==> src/rtl/miter_seq_lockstep_checker_log_fifo.sv <==
// Mismatch-log FIFO; head is read straight from the register array, zeroed when empty.
module miter_log_fifo #(
  parameter int DEPTH = 8,
  parameter int E_W   = 8
) (
  input  logic           clk,
  input  logic           rst,
  input  logic           clr,
  input  logic           push,
  input  logic [E_W-1:0] din,
  input  logic           pop,
  output logic           full,
  output logic           empty,
  output logic [E_W-1:0] dout
);
  localparam int AW = $clog2(DEPTH);

  logic [E_W-1:0] r_mem [DEPTH];
  logic [AW-1:0]  r_wp, r_rp;
  logic [AW:0]    r_cnt;
  logic           w_push, w_pop;

  assign full   = (r_cnt == (AW+1)'(DEPTH));
  assign empty  = (r_cnt == '0);
  assign w_pop  = pop && !empty;
  // A pop in the same cycle frees the slot, so a full FIFO still accepts.
  assign w_push = push && (!full || w_pop);
  assign dout   = empty ? '0 : r_mem[r_rp];

  always_ff @(posedge clk) begin
    if (rst || clr) begin
      r_wp  <= '0;
      r_rp  <= '0;
      r_cnt <= '0;
    end else begin
      if (w_push) r_wp <= r_wp + 1'b1;
      if (w_pop)  r_rp <= r_rp + 1'b1;
      r_cnt <= r_cnt + (AW+1)'(w_push) - (AW+1)'(w_pop);
    end
  end

  always_ff @(posedge clk) begin
    if (w_push) r_mem[r_wp] <= din;
  end

endmodule

==> config.mk <==
export PLATFORM = asap7
export DESIGN_NAME = miter_log_fifo
export DESIGN_NICKNAME = d
export VERILOG_FILES = /design/src/rtl/miter_seq_lockstep_checker_log_fifo.sv
export SDC_FILE = /design/constraint.sdc
export NUM_CORES = 1
export LEC_CHECK = 0
export ABC_AREA = 1
export BUFFER_PORTS_ARGS = -buffer_cell BUFx2_ASAP7_75t_R
export CORE_UTILIZATION = 56
export CORNER = TC
export DETAILED_ROUTE_END_ITERATION = 8
export PLACE_DENSITY = 0.76
export SLEW_MARGIN = 40
export SYNTH_ARGS = -nofsm -noshare
export SYNTH_HDL_FRONTEND = slang
export SYNTH_SLANG_ARGS = --single-unit
==> constraint.sdc <==
# times in ps, capacitances in fF
create_clock -name clk -period 538 [get_ports clk]
set_clock_uncertainty 15 [all_clocks]
set_input_delay 80.7 -clock clk [delete_from_list [all_inputs] [get_ports clk]]
set_output_delay 80.7 -clock clk [all_outputs]
set_load 1 [all_outputs]
==> impl_summary.txt, run 1 <==
----------------------------------------------------
[Power and ir drop]
  Pwr Density ... 7354 mW/mm^2
  Maximum vdd drop ... 0.002354 V
  Power, Total ... 0.4016 mW
  Leak pwr ... roughly 48 nW

[Global routing]
  Global routing M4 resource utilization ... 2.319%
  Number of global-route vias before repair ... 3087
  Wire length of the first global-routing pass ... 1444 microns
  M3 track demand over resource ... 16.20%
  Global-route congestion overflow total ... 0
  Overall track demand over capacity in global routing ... 8.318%
  Global routing M2 resource utilization ... 19.95%
  Maximum number of pins on one net before global-route repair ... 34
  Busiest metal layer after global routing ... M2

[Timing]
  Final total negative setup slack ... 0 ps
  Number of slew-limit violations in the final report ... 0
  Post-route fraction of the period consumed by the critical path ... between 80% and 90%
  Final Hold Violating Endpoints ... 0
  Unrepaired setup endpoints after global routing ... false
  Hold Worst Slack ... 25.65 ps
  Post-layout minimum cycle time ... about 460 ps
  Max Freq ... 2174 MHz
  Final setup violation count ... 0
  Max transition margin ... 49.54%
  Slew at the pin closest to its max-slew limit ... 161.5 ps

[Floorplan]
  Effective utilization at floorplan ... 57.26%
  I/O pin total ... 23
  Overall die area ... 134.1 sq um
  Die span in y ... between 10 and 15 microns
  Core footprint ... 89.81 sq um
  Die Span X ... 11.58 microns
  Row cnt ... 35

[Critical path]
  Worst path required time ... 442 ps
  CP top delay family ... buffers and inverters
  Max stage delay on crit path ... 62 ps
  Series of cell instances along the critical path ... BUFx3, INVx2, AO21x1, AO21x1, AO21x1, AOI21x1, BUFx2
  Critical path buffers and inverters ... 3
  Critical path's most frequent cell ... AO21x1_ASAP7_75t_R
  Worst setup EP type ... primary output
  Kind of critical path ... reg -> out
  Worst setup SP type ... flop
  Data arrival time at the worst-slack endpoint ... 364 ps
  Slowest stage cell on the critical path ... INVx2_ASAP7_75t_R
  Maximum fanout count along the critical path ... 33

[Synth]
  Portion of synthesized cell area occupied by the leading cell type ... 43.66%
  Most frequent cells after synthesis ... AO21x1_ASAP7_75t_R, DFFHQNx1_ASAP7_75t_R, NOR2x1_ASAP7_75t_R
  Compound-cell area share of the yosys netlist ... 29.46%
  Basic-gate share of the synthesized area counting and, or, nand and nor cells ... between 10% and 20%
  Dominant register cell in the synthesized netlist ... DFFHQNx1_ASAP7_75t_R
  Netlist area before placement ... 51.42 sq um
  Average instance area after synthesis ... 0.1295 sq um
  Largest family of logic cells by synthesized area ... compound AO/OA/AOI/OAI gates
  Async set-reset flop share out of synthesis ... 0%
  Dominant cell type by area after synthesis ... DFFHQNx1_ASAP7_75t_R
  Net count after synthesis ... a little over 400
  Post-synthesis register bit count ... 77
  Top cells by area in the synthesized netlist ... DFFHQNx1_ASAP7_75t_R, AO21x1_ASAP7_75t_R, NOR2x1_ASAP7_75t_R
  Distinct cells, synth ... 22
  Cell with the most instances after synthesis ... AO21x1_ASAP7_75t_R
  Fraction of synthesized cell area in xor and xnor cells ... 0.6238%
  Synthesized-area fraction occupied by adder cells ... less than 1%
  Sequential fraction of the synthesis area ... 43.66%
  YS warnings ... 1
  Post-synthesis cell count ... 397

[Routing]
  Remaining number of nets flagged by the antenna check after routing ... 0
  Via density ... 6.834
  Final routed wire length divided by cell count ... about 1.8 microns
  Initial DRC count ... 72
  Initial DRT Pass Iterations ... 2
  Total wirelength of the detailed-routed design ... slightly below 900 microns
  Number of vias after detailed routing ... 3287
  DRC violations left ... 0

[Cells and area]
  Final standard cell utilization of the core ... 60.81%
  Final Net Count ... 420
  Final non-filler cell area ... 54.62 sq um
  Fraction of final layout cells with drive strength greater than 1 ... approximately 15%
  Layout Area Growth over Synthesis ... 6.209%
  Count of antenna diodes in the layout ... 0

[Run status]
  Result of the run ... finished clean

[CTS]
  Clock tree from TritonCTS ... done
  Number of hold buffers added after cts ... 0
  Clock transition time at the flip-flop clock pins of the worst setup and hold paths ... just under 40 ps
  Post-CTS sizing ... 0
  H-tree Lvls ... 3
  Root Driver ... BUFx2_ASAP7_75t_R
  Buffer levels on the longest clock path ... 2
  CTS Buf Count ... 9
  Num Clock Sinks ... 77
  Skew-Pair Late Insertion Delay ... 65 ps
  Post-CTS setup repair buffer count ... 0

[Worst hold path]
  Kind of path behind the tightest hold check ... in -> reg

[Flow run]
  Max capacitance violation total ... 0

[Placed design]
  DP HPWL ... around 590 microns
  Final RePlAce weighted congestion ... 0.5332
  Input/output buffers ... 22
  Placed inst area ... 52.33 sq um

----------------------------------------------------
[cells by family (layout without fill, tap and decap cells)]
family / count (synthesis) / after routing
AO/OA/AOI/OAI: 166 / 166
AND/OR/NAND/NOR: 104 / 104
flip-flops: 77 / 77
buffers and inverters: 47 / 61
XOR/XNOR: 2 / 2
adder cells (fa/ha/maj): 1 / 1
[path summary, 6_finish.rpt]
check,slack [ps],startpoint,end,depth (start not counted)
hold reg to reg,43,r_rp[2]$_SDFFE_PP0P_,r_rp[2]$_SDFFE_PP0P_,1
setup reg to reg,196,r_cnt[2]$_SDFF_PP0_,r_mem[1][1]$_DFFE_PP_,7
hold / removal,26,din[0],r_mem[0][0]$_DFFE_PP_,2
setup / recovery,78,flop,dout[1],7
[registers in the layout (all words and copies together), names as in the netlist, named ones only]
register / flops
r_cnt: 4
r_rp: 3
r_wp: 3
r_mem: 64
[per-stage QoR]
stage / instances / setup slack (ps)
4_1_cts: 481 / 80.25
3_3_place_gp: 465 / 117.6
3_5_place_dp: 465 / 157.8
2_1_floorplan: 397 / 231.6
6_report: 481 / 77.94
5_1_grt: 481 / 59.99
[layer usage]
metal,wire length (microns),share of wire [%],up-vias
M7,0,0,-
M6,0,0,0
M5,19,2.2,0
M4,75,8.6,18
M3,427,49,182
M2,353,40,1743
M1,-,-,1344
[report_power, final]
part	internal [mW]	switching (mW)	total (mW)	leakage (nW)
clock network	0.0782	0.0599	0.138	3.12
logic	0.0316	0.0268	0.0585	28.0
registers	0.193	0.0121	0.205	16.9
total	0.303	0.0988	0.402	48.0
[cell usage in the layout (no fill, tap or decap), types with 2 or more instances in the layout]
cell type and count:
AO21x1_ASAP7_75t_R 141, DFFHQNx1_ASAP7_75t_R 77, NOR2x1_ASAP7_75t_R 71, BUFx2_ASAP7_75t_R 31, INVx1_ASAP7_75t_R 20, AOI21x1_ASAP7_75t_R 13, AND3x1_ASAP7_75t_R 12, NAND2x1_ASAP7_75t_R 8
AND2x2_ASAP7_75t_R 5, OAI21x1_ASAP7_75t_R 4, NOR2x2_ASAP7_75t_R 4, AO21x2_ASAP7_75t_R 4, OA21x2_ASAP7_75t_R 3, BUFx10_ASAP7_75t_R 3, OR3x1_ASAP7_75t_R 2, INVx3_ASAP7_75t_R 2
BUFx24_ASAP7_75t_R 2, BUFx3_ASAP7_75t_R 2
[final cells by class]
cell class	count	area, sq um
Fill cell	484	35.20
Multi-Input combinational cell	273	25.12
Sequential cell	77	22.45
Clock buffer	14	2.143
Tap cell	70	2.041
Timing Repair Buffer	24	1.779
Inverter	21	0.9331
Clock inverter	2	0.1458
Power figures use the tool's default switching activity.
==> run 2, diff against run 1 <==
Settings changed: CORE_UTILIZATION 56 to 25, PLACE_DENSITY 0.76 to 0.42.
==> run 2 against run 1 <==
  * Sequential power about the same
  * Highest routed layer unchanged
  * Register-to-register slack is essentially flat
  * Hold slack improved by 6.9 ps
  * Worst setup slack improved by 25 ps
  * Die area is 99% higher
  * Global-route usage down 3.2 points
  * Wire length up 20%
==> impl_summary.txt, run 2 (synthesized netlist as in run 1, its figures left out) <==
----------------------------------------------------
[Routing]
  DRC violations left ... 0
  Via density ... 6.425
  Final routed wire length divided by cell count ... 2.041 microns
  Total wirelength of the detailed-routed design ... 1051 microns
  Remaining number of nets flagged by the antenna check after routing ... 0
  Number of vias after detailed routing ... 3309
  Initial DRC count ... 97
  Initial DRT Pass Iterations ... 2

[Timing]
  Final setup violation count ... 0
  Max Freq ... 2300 MHz
  Final Hold Violating Endpoints ... 0
  Max transition margin ... 47.05%
  Post-layout minimum cycle time ... 434.8 ps
  Post-route fraction of the period consumed by the critical path ... between 80% and 90%
  Slew at the pin closest to its max-slew limit ... 169.4 ps
  Number of slew-limit violations in the final report ... 0
  Unrepaired setup endpoints after global routing ... false
  Final total negative setup slack ... 0 ps

[Floorplan]
  I/O pin total ... 23
  Die span in y ... 16.34 microns
  Overall die area ... 267.1 sq um
  Effective utilization at floorplan ... 25.60%
  Die Span X ... approximately 16 microns
  Row cnt ... 52
  Core footprint ... 200.9 sq um

[Cells and area]
  Largest Register ... r_mem
  Max FFs per register ... 64
  Final Net Count ... 420
  Fraction of final layout cells with drive strength greater than 1 ... approximately 15%
  Leading registers by flop count ... r_mem (64), r_cnt (4)
  Layout Area Growth over Synthesis ... 7.144%
  Leading cell types in the layout, fill and taps excluded ... AO21x1_ASAP7_75t_R, DFFHQNx1_ASAP7_75t_R, NOR2x1_ASAP7_75t_R
  Most frequent standard cell in the layout excluding fill and tap cells ... AO21x1_ASAP7_75t_R
  Count of antenna diodes in the layout ... 0

[Power and ir drop]
  Power, Total ... 0.3790 mW
  Pwr Density ... around 7000 mW/mm^2
  Maximum vdd drop ... 0.001232 V
  Leak pwr ... 47.10 nW

[CTS]
  H-tree Lvls ... 3
  Post-CTS setup repair buffer count ... 0
  Buffer levels on the longest clock path ... 2
  CTS Buf Count ... 9
  Skew-Pair Late Insertion Delay ... 64 ps
  Clock transition time at the flip-flop clock pins of the worst setup and hold paths ... 25 ps
  Post-CTS sizing ... 0
  Number of hold buffers added after cts ... 0
  Root Driver ... BUFx4_ASAP7_75t_R
  Num Clock Sinks ... 77
  Clock tree from TritonCTS ... done

[Critical path]
  Maximum fanout count along the critical path ... 17
  Max stage delay on crit path ... 60 ps
  Kind of critical path ... reg -> out
  Worst setup SP type ... flop
  R2r setup slk ... 196 ps
  Worst path required time ... 442 ps
  Critical path's most frequent cell ... AO21x1_ASAP7_75t_R
  CP top delay family ... buffers and inverters
  Worst setup EP type ... primary output
  Series of cell instances along the critical path ... BUFx3, INVx1, AO21x1, AO21x1, AO21x1, AOI21x1, BUFx2
  Slowest stage cell on the critical path ... INVx1_ASAP7_75t_R
  Critical path buffers and inverters ... 3
  Data arrival time at the worst-slack endpoint ... 339 ps

[Global routing]
  Global-route congestion overflow total ... 0
  Number of global-route vias before repair ... 3032
  Overall track demand over capacity in global routing ... about 5.1%
  Wire length of the first global-routing pass ... 1656 microns
  Maximum number of pins on one net before global-route repair ... 33

[Placed design]
  Input/output buffers ... 22
  DP HPWL ... 688 microns
  Final RePlAce weighted congestion ... 0.5272

[Flow run]
  Max capacitance violation total ... 0

[Worst hold path]
  Kind of path behind the tightest hold check ... in -> reg

[Run status]
  Result of the run ... finished clean

----------------------------------------------------
## run 2: cell count changes in the layout (fill, tap and decap cells not counted)
| cell | change |
|---|---|
| BUFx2_ASAP7_75t_R | -8 |
| BUFx10_ASAP7_75t_R | -1 |
| BUFx4_ASAP7_75t_R | +9 |
| BUFx24_ASAP7_75t_R | -2 |
| BUFx4f_ASAP7_75t_R | +2 |
## run 2: worst reg2reg max path: stages (launching register included)
cell and delay (ps):
DFFHQNx1_ASAP7_75t_R 78, AND2x4_ASAP7_75t_R 35, NAND2x1_ASAP7_75t_R 15, OAI21x1_ASAP7_75t_R 21
NOR2x2_ASAP7_75t_R 21, AND3x1_ASAP7_75t_R 91, NOR2x1_ASAP7_75t_R 36, AO21x1_ASAP7_75t_R 27
## run 2: stage by stage
stage	instance area [sq um]	std cells	worst slack [ps]	util (%)	hold WS, ps
2_1_floorplan	51.42	397	231.6	-	42.08
3_3_place_gp	53.30	499	170.1	26.53	44.32
3_5_place_dp	53.32	499	172.1	26.54	44.27
4_1_cts	55.10	515	97.90	27.42	29.34
5_1_grt	55.10	515	80.94	27.42	26.74
6_report	55.10	515	103.2	27.42	32.59
## run 2: path summary, 6_finish.rpt
check,from,cells after the start,endpoint
worst max register to register,r_cnt[2]$_SDFF_PP0_,7,r_mem[0][3]$_DFFE_PP_
worst max-delay path,flop,7,dout[1]
worst min register to register,r_rp[2]$_SDFFE_PP0P_,1,flop
worst min-delay path,din[4],2,r_mem[4][4]$_DFFE_PP_
## run 2: cell type report
cell class                      instances  area [sq um]
Inverter                               21        0.9331
Clock buffer                           14         1.633
Timing Repair Buffer                   24         1.779
Sequential cell                        77         22.45
Multi-Input combinational cell        273         25.12
Clock inverter                          2        0.1458
Tap cell                              104         3.033
Fill cell                             911         145.8
## run 2: report_power, final
group / internal (mW) / leakage [nW] / total, mW / switching [mW]
clock: 0.0556 / 2.18 / 0.114 / 0.0588
sequential: 0.194 / 16.9 / 0.205 / 0.0119
combinational: 0.0316 / 28.0 / 0.0591 / 0.0274
total: 0.281 / 47.1 / 0.379 / 0.0981
## run 2: routing by layer
layer / global-route usage, % / vias up / wire, microns
M1: - / 1344 / -
M2: 12.61 / 1832 / 497
M3: 9.052 / 117 / 470
M4: 1.734 / 16 / 62
M5: 1.554 / 0 / 20
M6: 0 / 0 / 0
M7: 0 / - / 0
==> run 3, diff against run 2 <==
Clock period 538 ps to 405 ps, I/O delays scaled along.
==> run 3 against run 2 <==
  * Combinational power grew 34%
  * Final cell count up 0.39%
  * Utilization up 0.12 points
  * First-iteration DRC count is 18% lower
  * Largest power group unchanged
  * Largest cell class unchanged
==> impl_summary.txt, run 3 (synthesized netlist as in run 1, its figures left out) <==
----------------------------------------------------
[Timing]
  Post-route fraction of the period consumed by the critical path ... approximately 90%
  Max Freq ... 2675 MHz
  Post-layout minimum cycle time ... 373.8 ps
  Slew at the pin closest to its max-slew limit ... about 150 ps
  Max transition margin ... 52.76%
  Unrepaired setup endpoints after global routing ... false
  Number of slew-limit violations in the final report ... 0
  Final total negative setup slack ... 0 ps
  Final setup violation count ... 0
  Final Hold Violating Endpoints ... 0
  Final setup margin ... 31.18 ps

[Global routing]
  Number of global-route vias before repair ... 3007
  Global-route congestion overflow total ... 0
  Global routing M2 resource utilization ... 11.72%
  Global routing M4 resource utilization ... 2.119%
  Overall track demand over capacity in global routing ... 4.957%
  Wire length of the first global-routing pass ... 1600 microns
  Busiest metal layer after global routing ... M2
  Maximum number of pins on one net before global-route repair ... 33
  M3 track demand over resource ... 9.245%

[CTS]
  Clock tree from TritonCTS ... done
  Number of hold buffers added after cts ... 0
  Buffer levels on the longest clock path ... 2
  Post-CTS setup repair buffer count ... 0
  H-tree Lvls ... 3
  Clock transition time at the flip-flop clock pins of the worst setup and hold paths ... 24 ps
  Num Clock Sinks ... 77
  CTS Buf Count ... 9
  Root Driver ... BUFx4_ASAP7_75t_R
  Post-CTS sizing ... 0
  Skew-Pair Late Insertion Delay ... roughly 64 ps

[Critical path]
  Maximum fanout count along the critical path ... 16
  Kind of critical path ... reg -> out
  Worst setup SP type ... flop
  Worst path required time ... between 300 and 400 ps
  Data arrival time at the worst-slack endpoint ... 298 ps
  Worst setup EP type ... primary output

[Routing]
  Total wirelength of the detailed-routed design ... 1030 microns
  Via density ... a little over 6
  Remaining number of nets flagged by the antenna check after routing ... 0
  DRC violations left ... 0
  Final routed wire length divided by cell count ... 1.992 microns
  Initial DRC count ... 80
  Initial DRT Pass Iterations ... 4
  Number of vias after detailed routing ... 3150

[Cells and area]
  Leading cell types in the layout, fill and taps excluded ... AO21x1_ASAP7_75t_R, DFFHQNx1_ASAP7_75t_R, NOR2x1_ASAP7_75t_R
  Layout Area Growth over Synthesis ... 7.598%
  Count of antenna diodes in the layout ... 0
  Final standard cell utilization of the core ... 27.54%
  Fraction of final layout cells with drive strength greater than 1 ... between 15 and 20%
  Final Net Count ... 424
  Most frequent standard cell in the layout excluding fill and tap cells ... AO21x1_ASAP7_75t_R
  Largest Register ... r_mem
  Max FFs per register ... 64
  Final non-filler cell area ... 55.33 sq um
  Leading registers by flop count ... r_mem (64), r_cnt (4)

[Placed design]
  Placed inst area ... 53.65 sq um
  Worst-case setup slack after placement ... 81.35 ps
  Final RePlAce weighted congestion ... 0.5227
  Input/output buffers ... 22
  DP HPWL ... 690.9 microns

[Power and ir drop]
  Leak pwr ... between 40 and 50 nW
  Power, Total ... roughly 0.5 mW
  Maximum vdd drop ... ~0.0021 V
  Pwr Density ... ~9000 mW/mm^2

[Worst hold path]
  Kind of path behind the tightest hold check ... in -> reg

[Floorplan]
  Effective utilization at floorplan ... 25.60%
  Overall die area ... 267.1 sq um
  Core footprint ... 200.9 sq um
  I/O pin total ... 23
  Die span in y ... between 15 and 20 microns
  Row cnt ... 52
  Die Span X ... 16.34 microns

[Flow run]
  Max capacitance violation total ... 0

[Run status]
  Result of the run ... finished clean

----------------------------------------------------
==> run 3: cell types whose count changed in the layout (fill, tap and decap cells not counted) <==
| cell | change |
|---|---|
| BUFx3_ASAP7_75t_R | +4 |
| BUFx2_ASAP7_75t_R | +1 |
| INVx1_ASAP7_75t_R | +1 |
| INVx3_ASAP7_75t_R | -2 |
| BUFx10_ASAP7_75t_R | +1 |
| INVx2_ASAP7_75t_R | -1 |
| BUFx4f_ASAP7_75t_R | -2 |
==> run 3: path summary, 6_finish.rpt <==
kind | start | slack, ps | cells after the start | to
worst min-delay path | din[7] | 15 | 2 | r_mem[4][7]$_DFFE_PP_
worst max register to register | r_cnt[2]$_SDFF_PP0_ | 75 | 7 | r_mem[5][6]$_DFFE_PP_
worst max-delay path | flop | 31 | 6 | dout[1]
worst min register to register | r_rp[2]$_SDFFE_PP0P_ | 44 | 1 | r_rp[2]$_SDFFE_PP0P_
==> run 3: metrics by stage <==
stage	hold slack [ps]	instances
6_report	15.30	517
5_1_grt	11.08	517
4_1_cts	13.31	517
3_5_place_dp	44.68	503
3_3_place_gp	43.92	503
2_1_floorplan	42.08	397
==> run 3: power breakdown <==
part	switching, mW	internal, mW
logic	0.0370	0.0424
registers	0.0146	0.257
clock network	0.0728	0.0756
==> run 3: routing by layer <==
metal | vias to the layer above | routed length, microns
M7 | - | 0
M6 | 0 | 0
M5 | 0 | 16
M4 | 10 | 54
M3 | 75 | 465
M2 | 1715 | 494
M1 | 1350 | -
==> run 3: worst max-delay path, cell delays in order (launching register included) <==
cell and delay [ps]:
DFFHQNx1_ASAP7_75t_R 57, INVx1_ASAP7_75t_R 52, AO21x1_ASAP7_75t_R 37, AO21x1_ASAP7_75t_R 22, AO21x1_ASAP7_75t_R 23, AOI21x1_ASAP7_75t_R 16, BUFx2_ASAP7_75t_R 25
==> run 3: area by class of cell <==
class	instances	area, sq um
clock buffer	14	1.677
fill	928	145.6
inverter	21	0.9185
multi-input combinational	273	25.12
sequential	77	22.45
tap	104	3.033
timing repair buffer	28	2.129
